**src/rtl/pcie_pkg.sv**
```systemverilog
// Shared definitions for the PCIe transaction-block feeders: FSM state
// encodings and the field layout of the 6-bit {VC, dest, data} word.
package pcie_pkg;

    typedef enum logic [1:0] {
        ST_IDLE  = 2'd0,
        ST_INIT  = 2'd1,
        ST_RUN   = 2'd2,
        ST_ERROR = 2'd3
    } estado_t;

    localparam int WIDTH_DEF = 6;
    localparam int VC_BIT    = 5;
    localparam int DEST_BIT  = 4;
    localparam int DATA_MSB  = 3;

endpackage

```
**src/rtl/fifo_sinc.sv**
```systemverilog
// Parameterised synchronous FIFO (power-of-two depth) with write/read strobes,
// full/empty flags derived from a registered occupancy count, and a flush.
module fifo_sinc #(
    parameter int WIDTH = 6,
    parameter int DEPTH = 4
) (
    input  logic                     clk,
    input  logic                     reset,
    input  logic                     flush,
    input  logic                     wr,
    input  logic [WIDTH-1:0]         wr_data,
    input  logic                     rd,
    output logic [WIDTH-1:0]         rd_data,
    output logic                     full,
    output logic                     empty,
    output logic [$clog2(DEPTH):0]   count
);

    localparam int AW = $clog2(DEPTH);
    localparam int CW = AW + 1;

    logic [WIDTH-1:0] mem_q [DEPTH];
    logic [AW-1:0]    wr_ptr_q, wr_ptr_d;
    logic [AW-1:0]    rd_ptr_q, rd_ptr_d;
    logic [CW-1:0]    count_q, count_d;
    logic             wr_ok_s, rd_ok_s;

    assign full    = (count_q == CW'(DEPTH));
    assign empty   = (count_q == {CW{1'b0}});
    assign count   = count_q;
    assign rd_data = mem_q[rd_ptr_q];
    assign wr_ok_s = wr && !full && !flush;
    assign rd_ok_s = rd && !empty && !flush;

    // Next pointer and occupancy values.
    always_comb begin
        wr_ptr_d = wr_ptr_q;
        rd_ptr_d = rd_ptr_q;
        count_d  = count_q;
        if (flush) begin
            wr_ptr_d = {AW{1'b0}};
            rd_ptr_d = {AW{1'b0}};
            count_d  = {CW{1'b0}};
        end else begin
            if (wr_ok_s) begin
                wr_ptr_d = wr_ptr_q + AW'(1);
            end else begin
                wr_ptr_d = wr_ptr_q;
            end
            if (rd_ok_s) begin
                rd_ptr_d = rd_ptr_q + AW'(1);
            end else begin
                rd_ptr_d = rd_ptr_q;
            end
            case ({wr_ok_s, rd_ok_s})
                2'b10:   count_d = count_q + CW'(1);
                2'b01:   count_d = count_q - CW'(1);
                default: count_d = count_q;
            endcase
        end
    end

    // Pointer, count and storage registers.
    always_ff @(posedge clk) begin
        if (reset) begin
            wr_ptr_q <= {AW{1'b0}};
            rd_ptr_q <= {AW{1'b0}};
            count_q  <= {CW{1'b0}};
            for (int i = 0; i < DEPTH; i++) begin
                mem_q[i] <= {WIDTH{1'b0}};
            end
        end else begin
            wr_ptr_q <= wr_ptr_d;
            rd_ptr_q <= rd_ptr_d;
            count_q  <= count_d;
            if (wr_ok_s) begin
                mem_q[wr_ptr_q] <= wr_data;
            end
        end
    end

endmodule

```
**src/rtl/alimentador_mf.sv**
```systemverilog
// Ingress feeder for the main FIFO: buffers source words in a local FIFO and
// forwards them while the main FIFO is neither pausing nor in error.
module alimentador_mf
    import pcie_pkg::*;
#(
    parameter int WIDTH = WIDTH_DEF,
    parameter int DEPTH = 4,
    parameter int CNT_W = 8
) (
    input  logic             clk,
    input  logic             reset,
    input  logic             init,
    input  logic             in_valid,
    input  logic [WIDTH-1:0] in_data,
    output logic             in_ready,
    input  logic             pausa_mf,
    input  logic             error_in,
    output logic             push,
    output logic [WIDTH-1:0] data_out,
    output logic [CNT_W-1:0] cnt_vc0,
    output logic [CNT_W-1:0] cnt_vc1,
    output logic [1:0]       estado,
    output logic             vacio
);

    estado_t          state_q, state_d;
    logic             push_q, push_d;
    logic [WIDTH-1:0] data_q, data_d;
    logic [CNT_W-1:0] cnt0_q, cnt0_d;
    logic [CNT_W-1:0] cnt1_q, cnt1_d;

    logic                  fifo_wr_s, fifo_rd_s, fifo_flush_s;
    logic [WIDTH-1:0]      fifo_head_s;
    logic                  fifo_full_s, fifo_empty_s;
    logic [$clog2(DEPTH):0] fifo_count_s;

    function automatic logic [CNT_W-1:0] sat_inc(input logic [CNT_W-1:0] v);
        if (v == {CNT_W{1'b1}}) begin
            sat_inc = v;
        end else begin
            sat_inc = v + CNT_W'(1);
        end
    endfunction

    fifo_sinc #(.WIDTH(WIDTH), .DEPTH(DEPTH)) u_fifo (
        .clk     (clk),
        .reset   (reset),
        .flush   (fifo_flush_s),
        .wr      (fifo_wr_s),
        .wr_data (in_data),
        .rd      (fifo_rd_s),
        .rd_data (fifo_head_s),
        .full    (fifo_full_s),
        .empty   (fifo_empty_s),
        .count   (fifo_count_s)
    );

    // Ready comes from registered state and occupancy, so a pop cannot open a full FIFO early.
    assign in_ready = (state_q == ST_RUN) && !fifo_full_s;
    assign vacio    = (fifo_count_s == {($clog2(DEPTH)+1){1'b0}});
    assign push     = push_q;
    assign data_out = data_q;
    assign cnt_vc0  = cnt0_q;
    assign cnt_vc1  = cnt1_q;
    assign estado   = state_q;

    // State transitions, handshake and forwarding decisions.
    always_comb begin
        state_d      = state_q;
        push_d       = 1'b0;
        data_d       = data_q;
        cnt0_d       = cnt0_q;
        cnt1_d       = cnt1_q;
        fifo_wr_s    = 1'b0;
        fifo_rd_s    = 1'b0;
        fifo_flush_s = 1'b0;
        if (init) begin
            state_d      = ST_INIT;
            fifo_flush_s = 1'b1;
            cnt0_d       = {CNT_W{1'b0}};
            cnt1_d       = {CNT_W{1'b0}};
        end else begin
            case (state_q)
                ST_IDLE:  state_d = ST_IDLE;
                ST_INIT:  state_d = ST_RUN;
                ST_RUN: begin
                    fifo_wr_s = in_valid && in_ready;
                    if (error_in) begin
                        state_d = ST_ERROR;
                    end else if (!pausa_mf && !fifo_empty_s) begin
                        fifo_rd_s = 1'b1;
                        push_d    = 1'b1;
                        data_d    = fifo_head_s;
                        if (fifo_head_s[VC_BIT]) begin
                            cnt1_d = sat_inc(cnt1_q);
                        end else begin
                            cnt0_d = sat_inc(cnt0_q);
                        end
                    end else begin
                        push_d = 1'b0;
                    end
                end
                ST_ERROR: state_d = ST_ERROR;
                default:  state_d = ST_IDLE;
            endcase
        end
    end

    // FSM and registered outputs.
    always_ff @(posedge clk) begin
        if (reset) begin
            state_q <= ST_IDLE;
            push_q  <= 1'b0;
            data_q  <= {WIDTH{1'b0}};
            cnt0_q  <= {CNT_W{1'b0}};
            cnt1_q  <= {CNT_W{1'b0}};
        end else begin
            state_q <= state_d;
            push_q  <= push_d;
            data_q  <= data_d;
            cnt0_q  <= cnt0_d;
            cnt1_q  <= cnt1_d;
        end
    end

endmodule

```
**config.mk**
```make
export PLATFORM = asap7
export DESIGN_NAME = alimentador_mf
export DESIGN_NICKNAME = d
export VERILOG_FILES = /design/src/rtl/pcie_pkg.sv /design/src/rtl/fifo_sinc.sv /design/src/rtl/alimentador_mf.sv
export SDC_FILE = /design/constraint.sdc
export NUM_CORES = 1
export LEC_CHECK = 0
export BUFFER_PORTS_ARGS = -buffer_cell BUFx4_ASAP7_75t_R
export CAP_MARGIN = 0
export CORE_UTILIZATION = 52
export CORNER = BC
export DETAILED_ROUTE_END_ITERATION = 10
export PLACE_DENSITY = 0.71
export REMOVE_ABC_BUFFERS = 1
export SETUP_SLACK_MARGIN = 20.0
export SYNTH_ARGS = -nofsm -noshare
export SYNTH_HDL_FRONTEND = slang
export SYNTH_SLANG_ARGS = --single-unit
```
**constraint.sdc**
```tcl
# times in ps, capacitances in fF
create_clock -name clk -period 370 [get_ports clk]
set_input_delay 18.5 -clock clk [delete_from_list [all_inputs] [get_ports clk]]
set_output_delay 18.5 -clock clk [all_outputs]
set_load 2 [all_outputs]
```
# == Yosys cells after proc, flatten, opt, wreduce, memory -nomap -nowiden ==
# Memories as Yosys holds them, arrays and structs flattened. A register that Yosys moved wholly into a read port is not among the register bits.
# Cells that the tools add are included.
# word_totals
regBits,32
output_inout_bits,27
input_bits,12
mem_bits_rw,24
word_cells,72
memories,1
# op_classes
eq_ne,10
mux,21
n_reduce_logical,20
addsub,6
n_bitwise,5
# mem_list
memory,words,word_bits,rd,rd_clocked_by_memory_dff,write_ports,line_no,text
u_fifo.mem_q,4,6,1,1,4,fifo_sinc.sv:22,logic [WIDTH-1:0] mem_q [DEPTH];
# op_table
op,n
8-bit by 1-bit adder with 8-bit output (second input constant),2
8-bit equality test (second input constant),2
1-bit two-way mux,14
5-bit AND reduction,2
2-bit two-way mux,4
2-bit case mux with 4 select lines,1
1-bit logical AND,7
2-bit equality test (second input constant),3
6-bit two-way mux,1
3-bit case mux with 2 select lines,1
6-bit OR reduction,1
1-bit NOT,5
2-bit by 1-bit adder with 2-bit output (second input constant),2
2-bit by 1-bit equality test with 1-bit output (second input constant),2
1-bit zero test,4
4-bit AND reduction,1
2-bit OR reduction,2
3-bit by 1-bit adder with 3-bit output (second input constant),1
3-bit equality test (second input constant),1
3-bit zero test,1
3-bit inequality test (second input constant),1
3-bit by 1-bit subtractor with 3-bit output (second input constant),1
2-bit zero test,1
2-bit inequality test (second input constant),1
2-bit nonzero test,1

# == Longest topological paths before layout ==
# Gate-level depths: netlist of run 1.
# depth
depth_word,13
depth_mapped,7
ltp_nobuf,5

# == Cells and area by module ==
# A second synthesis of run 1 with hierarchy kept.
# hier_totals
hier_cells,327
hier_area_um2,41.232
# modules_own_cells
mod,cells_each,seq_area_each_um2,n_inst,area_per_inst_um2
fifo_sinc,188,9.623,1,23.853
alimentador_mf,139,7.290,1,17.379

# == Least setup slack after synthesis of run 1 ==
# Ideal clock, no wire load.
# synth_path
kind,register to register
from,register u_fifo.count_q[1] (netlist: u_fifo.count[1])
to,register (tool-made name)
synth_period_minus_slack_ps,209.7
setup_ps,15.2
n_path_buf,1
t_required_ps,354.8
arrival_time_ps,194.5
slack_ps,160.3
stages_incl_launch_ff,7
path_cell_list,DFFHQNx1 AND3x2 OR5x1 BUFx3 OR3x1 XOR2x2 AND2x2
# synth_rtl
element,line_no,text
start: declaration,fifo_sinc.sv:25,"logic [CW-1:0] count_q, count_d;"
start signal: assignment,fifo_sinc.sv:68,count_q <= {CW{1'b0}};
start signal: assignment,fifo_sinc.sv:75,count_q <= count_d;

# == Worst setup path after layout of run 1 ==
# layout_path
from,register u_fifo.count_q[1] (netlist: u_fifo.count[1])
to,register cnt0_q[2] (netlist: cnt_vc0[2])
# layout_between
elab_chain_cells,4
# layout_lines
element,line_no,text
3-bit zero test,fifo_sinc.sv:29,assign empty = (count_q == {CW{1'b0}});
1-bit zero test,alimentador_mf.sv:90,end else if (!pausa_mf && !fifo_empty_s) begin
1-bit logical AND,alimentador_mf.sv:90,
5-bit AND reduction (no source line),n/a,
end signal: assignment,alimentador_mf.sv:115,cnt0_q <= {CNT_W{1'b0}};
end signal: assignment,alimentador_mf.sv:121,cnt0_q <= cnt0_d;
end: declaration,alimentador_mf.sv:29,"logic [CNT_W-1:0] cnt0_q, cnt0_d;"
# No other way between the ends.
# A chain may end at the register's enable or synchronous reset.

==> results of run 1 <==
-- layout make-up --
class | count | area, µm²
multi-input cells | 191 | 20.7
repair buffers | 47 | 4.56
inverters | 46 | 2.03
clock buffers | 13 | 1.84
well taps | 64 | 1.87
clock inverters | 2 | 0.146
flip-flops and latches | 58 | 16.9
fillers | 428 | 28.5
-- synthesized netlist by cell type --
| master | number | share of area [%] |
|---|---|---|
| OR2x2 | 7 | 1.5 |
| OA22x2 | 1 | 0.35 |
| NOR3x1 | 19 | 7.4 |
| OR4x1 | 9 | 2.2 |
| XOR2x2 | 1 | 0.39 |
| OAI21x1 | 6 | 1.7 |
| OA21x2 | 11 | 2.7 |
| AO31x2 | 2 | 1.1 |
| AO21x1 | 22 | 4.7 |
| AOI21x1 | 3 | 0.85 |
| BUFx3 | 5 | 1.1 |
| AND5x1 | 4 | 1.1 |
| BUFx5 | 1 | 0.28 |
| AND3x2 | 1 | 0.25 |
| OR5x1 | 4 | 1.1 |
| AOI211x1 | 2 | 0.85 |
| NOR2x1 | 7 | 1.5 |
| DFFHQNx1 | 58 | 41 |
| AND4x1 | 4 | 0.99 |
| OA211x2 | 17 | 4.8 |
| OAI22x1 | 1 | 0.35 |
| OR3x1 | 15 | 3.2 |
| BUFx2 | 10 | 1.8 |
| INVx1 | 45 | 4.8 |
| AND2x2 | 5 | 1.1 |
| AND3x1 | 16 | 3.4 |
| NAND2x1 | 24 | 5.1 |
| AOI221x1 | 1 | 0.50 |
| XNOR2x2 | 3 | 1.2 |
| INVx2 | 1 | 0.14 |
| BUFx6f | 1 | 0.35 |
| AO22x1 | 6 | 1.9 |
-- sequential cells by signal, indices dropped and copies added, names as in the netlist, named ones only --
register	flops
u_fifo.wr_ptr_q	2
estado	2
u_fifo.mem_q	24
u_fifo.count	3
cnt_vc0	8
data_out	6
u_fifo.rd_ptr_q	2
push	1
cnt_vc1	8
-- how the worst max path moves through the flow --
| stage | to | start | cells past startpoint | slack, ps |
|---|---|---|---|---|
| 2_1_floorplan | cnt_vc0[2]$_SDFFE_PP0P_ | u_fifo.count[1]$_SDFFE_PP0P_ | 5 | 122 |
| 3_3_place_gp | cnt_vc0[2]$_SDFFE_PP0P_ | u_fifo.count[1]$_SDFFE_PP0P_ | 5 | 112 |
| 3_5_place_dp | cnt_vc0[2]$_SDFFE_PP0P_ | u_fifo.count[1]$_SDFFE_PP0P_ | 5 | 108 |
| 4_1_cts | cnt_vc0[2]$_SDFFE_PP0P_ | u_fifo.count[1]$_SDFFE_PP0P_ | 5 | 110 |
| 5_1_grt | cnt_vc0[2]$_SDFFE_PP0P_ | u_fifo.count[1]$_SDFFE_PP0P_ | 5 | 102 |
| 6_report | cnt_vc0[2]$_SDFFE_PP0P_ | u_fifo.count[1]$_SDFFE_PP0P_ | 5 | 109 |
-- logic make-up after synthesis --
family / count (synthesis)
buf+inv: 63
flops: 58
compound gates: 72
simple gates: 115
xor+xnor: 4
-- power groups by stage --
stage               combinational [W]  clock [W]  sequential (W)
floorplan                  0.00000732          0        0.000246
global placement            0.0000184          0        0.000246
detailed placement          0.0000183          0        0.000246
CTS                         0.0000200   0.000221        0.000236
global route                0.0000208   0.000227        0.000236
finish                      0.0000199   0.000219        0.000236
-- through the flow --
| stage | hold slack, ps | utilization, % | power [W] | instances | cell area, µm² |
|---|---|---|---|---|---|
| floorplan | 21.1 | - | 0.000253 | 295 | 39.6 |
| global placement | 37.9 | 59.5 | 0.000264 | 399 | 45.6 |
| detailed placement | 38.6 | 59.5 | 0.000264 | 399 | 45.6 |
| CTS | 2.14 | 62.8 | 0.000476 | 421 | 48.1 |
| global route | 0.977 | 62.8 | 0.000484 | 421 | 48.1 |
| finish | 2.87 | 62.8 | 0.000475 | 421 | 48.1 |
-- per-layer routing --
metal	vias to the layer above	global-route usage, %	routed length [µm]
M7	-	0	0
M6	0	0	0
M5	2	3.37	25
M4	23	1.91	44
M3	120	12.4	301
M2	1475	17.6	297
M1	1161	-	-
-- worst max-delay path: cells and delay by family (launching register included) --
kind	cells	cell delay (ps)
DFF	1	53
AOI/OAI and AO/OA	1	10
and+or+nand+nor	4	186
==> reports/qor.txt, run 1 <==
Fraction of layout cells with a size suffix above 1 - 31.1%
Min-delay src - in_data[4]
Arr. time, crit path - 298 ps
Worst skew pair latency - 45 ps
Clk pwr share - 46.1%
Pre-CTS WS - 108 ps
Final net count - 365
Final period util - 70.7%
Critical path peak fanout - 14
CTS Sinks - 58
Critical path required time - 407 ps
Highest Clock Rate - 3820 MHz
Mean Syn Cell Area - 0.132 µm²
Commonest non-fill, non-tap cell in the layout - DFFHQNx1
PnR worst setup slack - 109 ps
Total negative setup slack - 0 ps
CTS buffer count - 9
IO Pins - 39
Synthesis-stage register bit count - 58
Routed via count - 2,781
Worst path max stage delay - 64 ps
Root cell of the clock tree - BUFx2
Min Tclk post-route - 261 ps
Setup crit end kind - flop
# DRC - 0
WHS Endpoint - u_fifo.mem_q[3][4]$_DFFE_PP_
Final Hold Viols - 0
Worst Hold Depth - 3
Critical-path top delay cell - OR3x1
Pwr dens - 9870 mW/mm²
R2r startpoint - u_fifo.count[1]$_SDFFE_PP0P_
HP Class - input pin to flop
H-tree Lvls - 3
Adder-cell share of the synthesized area - 0%
Post-CTS resize count - 0
Post-synthesis sequential area ratio - 41.2%
ANT cells - 0
CTS tree - done
Wirelength per Cell - 1.59 µm
Crit Path Category - flop to flop
Cts hold-fix bufs - 7
Pins Over Slew Limit - 0
CTS max path bufs - 2
Register-to-register setup slack - 109 ps
Core ar. - 76.5 µm²
VDD IR max - 2.69 mV
Largest net degree at the start of global routing - 22
Unrepaired setup endpoints after global routing - false
Cell Area, Synth - 41.1 µm²
Largest family of logic cells by synthesized area - simple AND/OR/NAND/NOR gates
Xor and xnor area share after synthesis - 1.56%
Endpoints failing setup - 0
FP Rows - 32
Sequential share of power - 49.7%
CTS clk-pin slew, worst paths - 24 ps
Vias in the first global route - 2,583
Final ANT Viol Nets - 0
Sw Ratio - 21.7%
Startpoint type of the worst setup path - flop
Leak - 30.1 nW
Mapped Cells - 312
Final WL - 669 µm
DR pass1 iterations - 4
Post-detail-place hpwl - 480 µm
Synth-to-layout area growth - 17.0%
Status - complete, no violations
Clock skew - 3.74 ps
Simple logic cell fraction of the synthesized area - 28.9%
Commonest cells after routing, fill and taps aside - DFFHQNx1, INVx1, BUFx4
Postcts setup bufs - 0
Combinational Power Share - 4.2%
Relative slew slack - 70.7%
Internal power - 0.000372 W
Die Wd - 10.9 µm
Initial core utilization - 53.7%
First-pass GRT wire length - 1120 µm
Maxcap violations - 0
Cell variety after synth - 32
Die area - 119 µm²
CP cell instances - AND3x2 > OR5x1 > OR3x1 > OR4x1 > AOI21x1
I/O Buffers - 38
All-Layer GR Usage - 7.15%
R2r endpoint - cnt_vc0[2]$_SDFFE_PP0P_
Switch Pwr - 0.000103 W
Worst r2r path cells - 5
Die Y - 10.9 µm
Drt via density - 6.61
Routability congestion estimate from global placement - 0.517
Worst Tran Pin Value - 93.8 ps
Compound-Gate Fraction of Synth Area - 19.9%
Grt total ovfl - 0
Drt first-iter violations - 73
Synth Warn # - 1
No activity file was read; power rests on OpenSTA's default activity.
==> run 2: changes to the inputs <==
--- a/config.mk
+++ b/config.mk
@@ -10,7 +10,7 @@
 export CORE_UTILIZATION = 52
 export CORNER = BC
 export DETAILED_ROUTE_END_ITERATION = 10
-export PLACE_DENSITY = 0.71
+export PLACE_DENSITY = 0.74
 export REMOVE_ABC_BUFFERS = 1
 export SETUP_SLACK_MARGIN = 20.0
 export SYNTH_ARGS = -nofsm -noshare
==> constraint.sdc (replaced) <==
# times in ps, capacitances in fF
create_clock -name clk -period 210 [get_ports clk]
set_input_delay 10.5 -clock clk [delete_from_list [all_inputs] [get_ports clk]]
set_output_delay 10.5 -clock clk [all_outputs]
set_load 2 [all_outputs]
==> run 2 against run 1 <==
Effect of this change: worst setup slack got worse by 86 ps; routed wire length increased by 9.9%; first-iteration DRC count grew 37%; sequential cell count unchanged; register-to-register slack worse by 86 ps; worst hold slack gained 1.2 ps; sequential power increased by 76%; critical path depth grew 1; total power increased by 64%; cell count up 7.4%.
==> reports/qor.txt, run 2 (synthesis gave the netlist of run 1 again) <==
Status - complete, no violations
DR pass1 iterations - 2 (-2)
FP Rows - 32 (unchanged)
I/O Buffers - 38 (unchanged)
CTS clk-pin slew, worst paths - 22 ps (about the same)
M4 routed WL - 62 µm (+41%)
Worst Tran Pin Value - 48.5 ps (-45.3 ps)
Commonest non-fill, non-tap cell in the layout - DFFHQNx1
Routability congestion estimate from global placement - 0.526 (+1.7%)
VDD IR max - 4.49 mV (+67%)
Critical-path top delay cell - DFFHQNx1
First-pass GRT wire length - 1240 µm (+11%)
Vias in the first global route - 2,716 (+5.1%)
Min Tclk post-route - 188 ps (-73.6 ps)
Drt via density - 6.57 (-0.56%)
Final net count - 395 (+8.2%)
WL M3 - 326 µm (+8.3%)
Cell depth of the worst setup path - 6 (+1)
CTS max path bufs - 2 (unchanged)
Initial core utilization - 53.7% (unchanged)
Number of flip-flops in the largest register - 24 (unchanged)
Min-delay src - reset
Pins Over Slew Limit - 0 (unchanged)
Total negative setup slack - 0 ps (unchanged)
Synth-to-layout area growth - 23.3%
Critical path required time - 246 ps (-161 ps)
Final ANT Viol Nets - 0 (unchanged)
CTS tree - done
Worst r2r path cells - 6 (+1)
Drt first-iter violations - 100 (+37%)
Routed via count - 2,969 (+6.8%)
Final WL - 735 µm (+9.9%)
Core ar. - 76.5 µm² (unchanged)
Clock skew - 3.68 ps (-0.0602 ps)
Final core utilization - 66.2% (+3.4 points)
Maxcap violations - 0 (unchanged)
Largest net degree at the start of global routing - 21 (-4.5%)
Leak - 33.7 nW (+12%)
# DRC - 0 (unchanged)
Crit path max-delay family - simple AND/OR/NAND/NOR gates
Post-detail-place hpwl - 514 µm (+7.0%)
Pre-CTS WS - 14.0 ps (-93.6 ps)
Root cell of the clock tree - BUFx2
Setup crit end kind - flop
Startpoint type of the worst setup path - flop
Buf/Inv on CP - 1 (+1)
Arr. time, crit path - 224 ps (-74 ps)
Grt total ovfl - 0 (unchanged)
Pwr dens - 15,300 mW/mm² (+55%)
Worst Hold Depth - 3 (unchanged)
Largest Register - u_fifo.mem_q
Register-to-register setup slack - 22 ps (-86 ps)
Worst path max stage delay - 41 ps (-23 ps)
Endpoints failing setup - 0 (unchanged)
ANT cells - 0 (unchanged)
Worst skew pair latency - 45 ps (about the same)
Final period util - 89.5% (+19 points)
PnR worst setup slack - 22.1 ps (-86.4 ps)
HP Class - input pin to flop
Fraction of layout cells with a size suffix above 1 - 36.6% (+5.5 points)
Relative slew slack - 84.9% (+14 points)
Worst setup path endpoint - cnt_vc0[2]$_SDFFE_PP0P_
Unrepaired setup endpoints after global routing - true
Crit path from - u_fifo.count[2]$_SDFFE_PP0P_
Die Y - 10.9 µm (unchanged)
Wirelength per Cell - 1.63 µm (+2.3%)
Critical path peak fanout - 14 (unchanged)
CP cell instances - AND3x2 > OR5x1 > OR3x1 > BUFx6f > OR4x1 > AOI21x1
R2r startpoint - u_fifo.count[2]$_SDFFE_PP0P_
All-Layer GR Usage - 7.89% (+0.74 points)
CTS buffer count - 9 (unchanged)
CTS Sinks - 58 (unchanged)
H-tree Lvls - 3 (unchanged)
Die Wd - 10.9 µm (unchanged)
Commonest cells after routing, fill and taps aside - DFFHQNx1, INVx1, BUFx4
Wire length on M2 - 319 µm (+7.4%)
Die area - 119 µm² (unchanged)
Crit Path Category - flop to flop
R2r endpoint - cnt_vc0[2]$_SDFFE_PP0P_
Highest Clock Rate - 5320 MHz (+39%)
Final Hold Viols - 0 (unchanged)
IO Pins - 39 (unchanged)
run 2: changes by cell type in the layout (fill, tap and decap cells not counted):
cell	delta
OA211x2	+1
OR2x6	+1
BUFx3	+15
BUFx2	+10
INVx3	-2
BUFx24	-2
BUFx4f	+3
AND2x2	-1
AND2x4	+1
OR2x2	-1
BUFx12	+1
BUFx6f	+5
run 2: repair_timing:
action / 4_1_cts / 5_1_grt
pin swaps: 1 / 5
hold buffers: 15 / 1
endpoints found under the setup margin: 19 / 23
setup buffers: 2 / 3
resized for setup: 4 / 6
hold endpoints to repair: 27 / 1
gates cloned: 0 / 1
run 2: how the worst min path moves through the flow:
stage | endpoint | slack, ps
2_1_floorplan | u_fifo.mem_q[3][0]$_DFFE_PP_ | 13
6_report | u_fifo.mem_q[0][3]$_SDFFCE_PN0P_ | 4
4_1_cts | estado[0]$_SDFFE_PP0P_ | 1
5_1_grt | u_fifo.mem_q[0][3]$_SDFFCE_PN0P_ | 2
3_3_place_gp | u_fifo.mem_q[3][0]$_DFFE_PP_ | 33
3_5_place_dp | u_fifo.mem_q[3][4]$_DFFE_PP_ | 33
run 2: cell type report:
cell class	instances	area (µm²)
Timing Repair Buffer	76	7.26
Fill cell	405	25.9
Inverter	46	2.03
Clock buffer	16	1.62
Tap cell	64	1.87
Multi-Input combinational cell	192	21.0
Sequential cell	58	16.9
run 2: report_power, final:
| part | leakage, nW | switching [W] | internal [W] |
|---|---|---|---|
| sequential | 9.57 | 0.00000119 | 0.000415 |
| clock | 1.20 | 0.000153 | 0.000166 |
| combinational | 22.9 | 0.0000220 | 0.0000197 |
run 2: worst register-to-register path, delay by kind of cell, from the launching register on:
family                 cells  stage delay, ps
AOI/OAI and AO/OA          1              10
buffers and inverters      1              18
DFF                        1              41
and+or+nand+nor            4             111
run 2: through the flow:
| stage | hold slack, ps | area (µm²) | std cells | power [W] |
|---|---|---|---|---|
| floorplan | 13.1 | 39.6 | 295 | 0.000445 |
| global placement | 32.7 | 47.0 | 414 | 0.000467 |
| detailed placement | 32.9 | 47.0 | 414 | 0.000467 |
| CTS | 1.32 | 50.0 | 447 | 0.000776 |
| global route | 1.78 | 50.7 | 452 | 0.000795 |
| finish | 4.06 | 50.7 | 452 | 0.000777 |
run 2: metal layers:
layer / track usage, % / vias to the layer above / share of wire (%)
M7: 0 / - / 0
M6: 0 / 0 / 0
M5: 3.58 / 0 / 3.8
M4: 2.67 / 30 / 8.4
M3: 13.5 / 148 / 44
M2: 19.2 / 1566 / 43
M1: - / 1225 / -
==> run 3: changes to the inputs <==
--- a/config.mk
+++ b/config.mk
@@ -10,7 +10,7 @@
 export CORE_UTILIZATION = 52
 export CORNER = BC
 export DETAILED_ROUTE_END_ITERATION = 10
-export PLACE_DENSITY = 0.74
+export PLACE_DENSITY = 0.77
 export REMOVE_ABC_BUFFERS = 1
 export SETUP_SLACK_MARGIN = 20.0
 export SYNTH_ARGS = -nofsm -noshare
==> constraint.sdc (replaced) <==
# times in ps, capacitances in fF
create_clock -name clk -period 210 [get_ports clk]
set_input_delay 42 -clock clk [delete_from_list [all_inputs] [get_ports clk]]
set_output_delay 42 -clock clk [all_outputs]
set_load 2 [all_outputs]
==> run 3 against run 2 <==
Effect of this change: critical path depth is the same; non-clock buffer count fell by 11; register-to-register slack got worse by 4 ps; cell area shrank 0.98%; largest power group unchanged; highest routed layer unchanged.
==> reports/qor.txt, run 3 (synthesis gave the netlist of run 1 again) <==
Post-detail-place hpwl - 526 µm (+2.4%)
DR pass1 iterations - 4 (+2)
Min Tclk post-route - 192 ps (+4.45 ps)
Final Hold Viols - 0 (unchanged)
Arr. time, crit path - 236 ps (+12 ps)
CTS tree - done
Grt total ovfl - 0 (unchanged)
ANT cells - 0 (unchanged)
Endpoints failing setup - 0 (unchanged)
Drt first-iter violations - 83 (-17%)
CTS clk-pin slew, worst paths - 22 ps (about the same)
Commonest non-fill, non-tap cell in the layout - DFFHQNx1
Core ar. - 76.5 µm² (unchanged)
First-pass GRT wire length - 1210 µm (-2.7%)
PnR worst setup slack - 17.7 ps (-4.45 ps)
Worst path max stage delay - 43 ps (+2 ps)
IO Pins - 39 (unchanged)
Drt via density - 6.68 (+1.7%)
Die area - 119 µm² (unchanged)
I/O Buffers - 38 (unchanged)
Buf/Inv on CP - 2 (+1)
Worst Tran Pin Value - 48.6 ps (+0.122 ps)
Startpoint type of the worst setup path - flop
Critical path required time - 253 ps (+7 ps)
CP cell instances - BUFx3 > OR5x1 > BUFx3 > OR2x2 > OR5x1 > AND3x1
Synth-to-layout area growth - 22.1%
Worst skew pair latency - 44 ps (about the same)
Die Wd - 10.9 µm (unchanged)
Pre-CTS WS - 8.31 ps (-5.65 ps)
Largest Register - u_fifo.mem_q
Maxcap violations - 0 (unchanged)
Crit Path Category - flop to flop
Largest net degree at the start of global routing - 21 (unchanged)
Initial core utilization - 53.7% (unchanged)
H-tree Lvls - 3 (unchanged)
Number of flip-flops in the largest register - 24 (unchanged)
# DRC - 0 (unchanged)
Vias in the first global route - 2,705 (-0.41%)
CTS max path bufs - 2 (unchanged)
Relative slew slack - 84.8% (about the same)
Final period util - 91.6% (+2.1 points)
All-Layer GR Usage - 7.78% (-0.11 points)
Placed cells - 417 (+0.72%)
Final WL - 745 µm (+1.4%)
Routability congestion estimate from global placement - 0.539 (+2.4%)
Fraction of layout cells with a size suffix above 1 - 34.9% (-1.7 points)
Pwr dens - 16,000 mW/mm² (+4.0%)
Routed via count - 2,932 (-1.2%)
Status - complete, no violations
Highest Clock Rate - 5200 MHz (-2.3%)
Die Y - 10.9 µm (unchanged)
Commonest cells after routing, fill and taps aside - DFFHQNx1, INVx1, BUFx4
Critical-path top delay cell - DFFHQNx1
Clock skew - 2.97 ps (-0.712 ps)
Unrepaired setup endpoints after global routing - true
Leak - 33.5 nW (-0.47%)
Post-route insts no fill - 439 (-2.9%)
Multi-input gate area - 21.1 µm² (+0.56%)
Root cell of the clock tree - BUFx2
Cts hold-fix bufs - 0 (-15)
CTS buffer count - 9 (unchanged)
FP Rows - 32 (unchanged)
Setup crit end kind - flop
Pins Over Slew Limit - 0 (unchanged)
Storage cell area - 16.9 µm² (unchanged)
CTS Sinks - 58 (unchanged)
Fillers - 382 (-5.7%)
Final core utilization - 65.5% (-0.65 points)
Crit path max-delay family - simple AND/OR/NAND/NOR gates
Critical path peak fanout - 8 (-6)
VDD IR max - 3.45 mV (-23%)
Final net count - 383 (-3.0%)
HP Class - input pin to flop
Final ANT Viol Nets - 0 (unchanged)
Wirelength per Cell - 1.70 µm (+4.4%)
-- run 3: cell types whose count changed in the layout (fill, tap and decap cells not counted), sizes merged --
| cell | delta |
|---|---|
| BUF | -12 |
| OA211 | -1 |
-- run 3: final timing paths --
path / from / cells after the start / endpoint / slack [ps]
setup / recovery: estado[1]$_SDFFE_PP0P_ / 6 / cnt_vc1[4]$_SDFFE_PP0P_ / 18
hold / removal: in_data[2] / 2 / u_fifo.mem_q[3][2]$_DFFE_PP_ / 16
setup reg to reg: estado[1]$_SDFFE_PP0P_ / 6 / cnt_vc1[4]$_SDFFE_PP0P_ / 18
hold reg to reg: cnt_vc1[7]$_SDFFE_PP0P_ / 1 / cnt_vc1[7]$_SDFFE_PP0P_ / 39
-- run 3: per-stage QoR --
stage / total power [W] / area, µm² / hold slack, ps / TNS, ps
2_1_floorplan: 0.000445 / 39.6 / 36.9 / -304
3_5_place_dp: 0.000468 / 47.3 / 39.0 / 0
6_report: 0.000800 / 50.2 / 15.8 / 0
4_1_cts: 0.000801 / 49.4 / 14.8 / 0
5_1_grt: 0.000816 / 50.2 / 12.2 / 0
3_3_place_gp: 0.000468 / 47.3 / 38.3 / 0
-- run 3: layout make-up --
cell class,instances,share of cell area (%)
Multi-Input combinational cell,191,42.0
Clock buffer,15,3.46
Sequential cell,58,33.7
Inverter,46,4.04
Timing Repair Buffer,65,13.0
Tap cell,64,3.72
-- run 3: power breakdown --
group	switching (W)	internal, W
Combinational	0.0000210	0.0000164
Sequential	0.00000111	0.000415
Clock	0.000151	0.000196
Total	0.000173	0.000627
-- run 3: per-layer routing --
| metal | global-route usage, % | wire length, µm | up-vias |
|---|---|---|---|
| M7 | 0 | 0 | - |
| M1 | - | - | 1197 |
| M5 | 2.74 | 23 | 0 |
| M6 | 0 | 0 | 0 |
| M3 | 14.4 | 350 | 144 |
| M2 | 18.0 | 308 | 1564 |
| M4 | 2.98 | 62 | 27 |
-- run 3: repair_timing --
item,in CTS,in global routing
setup buffers,4,2
endpoints found under the setup margin,19,37
pin swaps,5,4
resized for setup,1,10
gates cloned,0,1
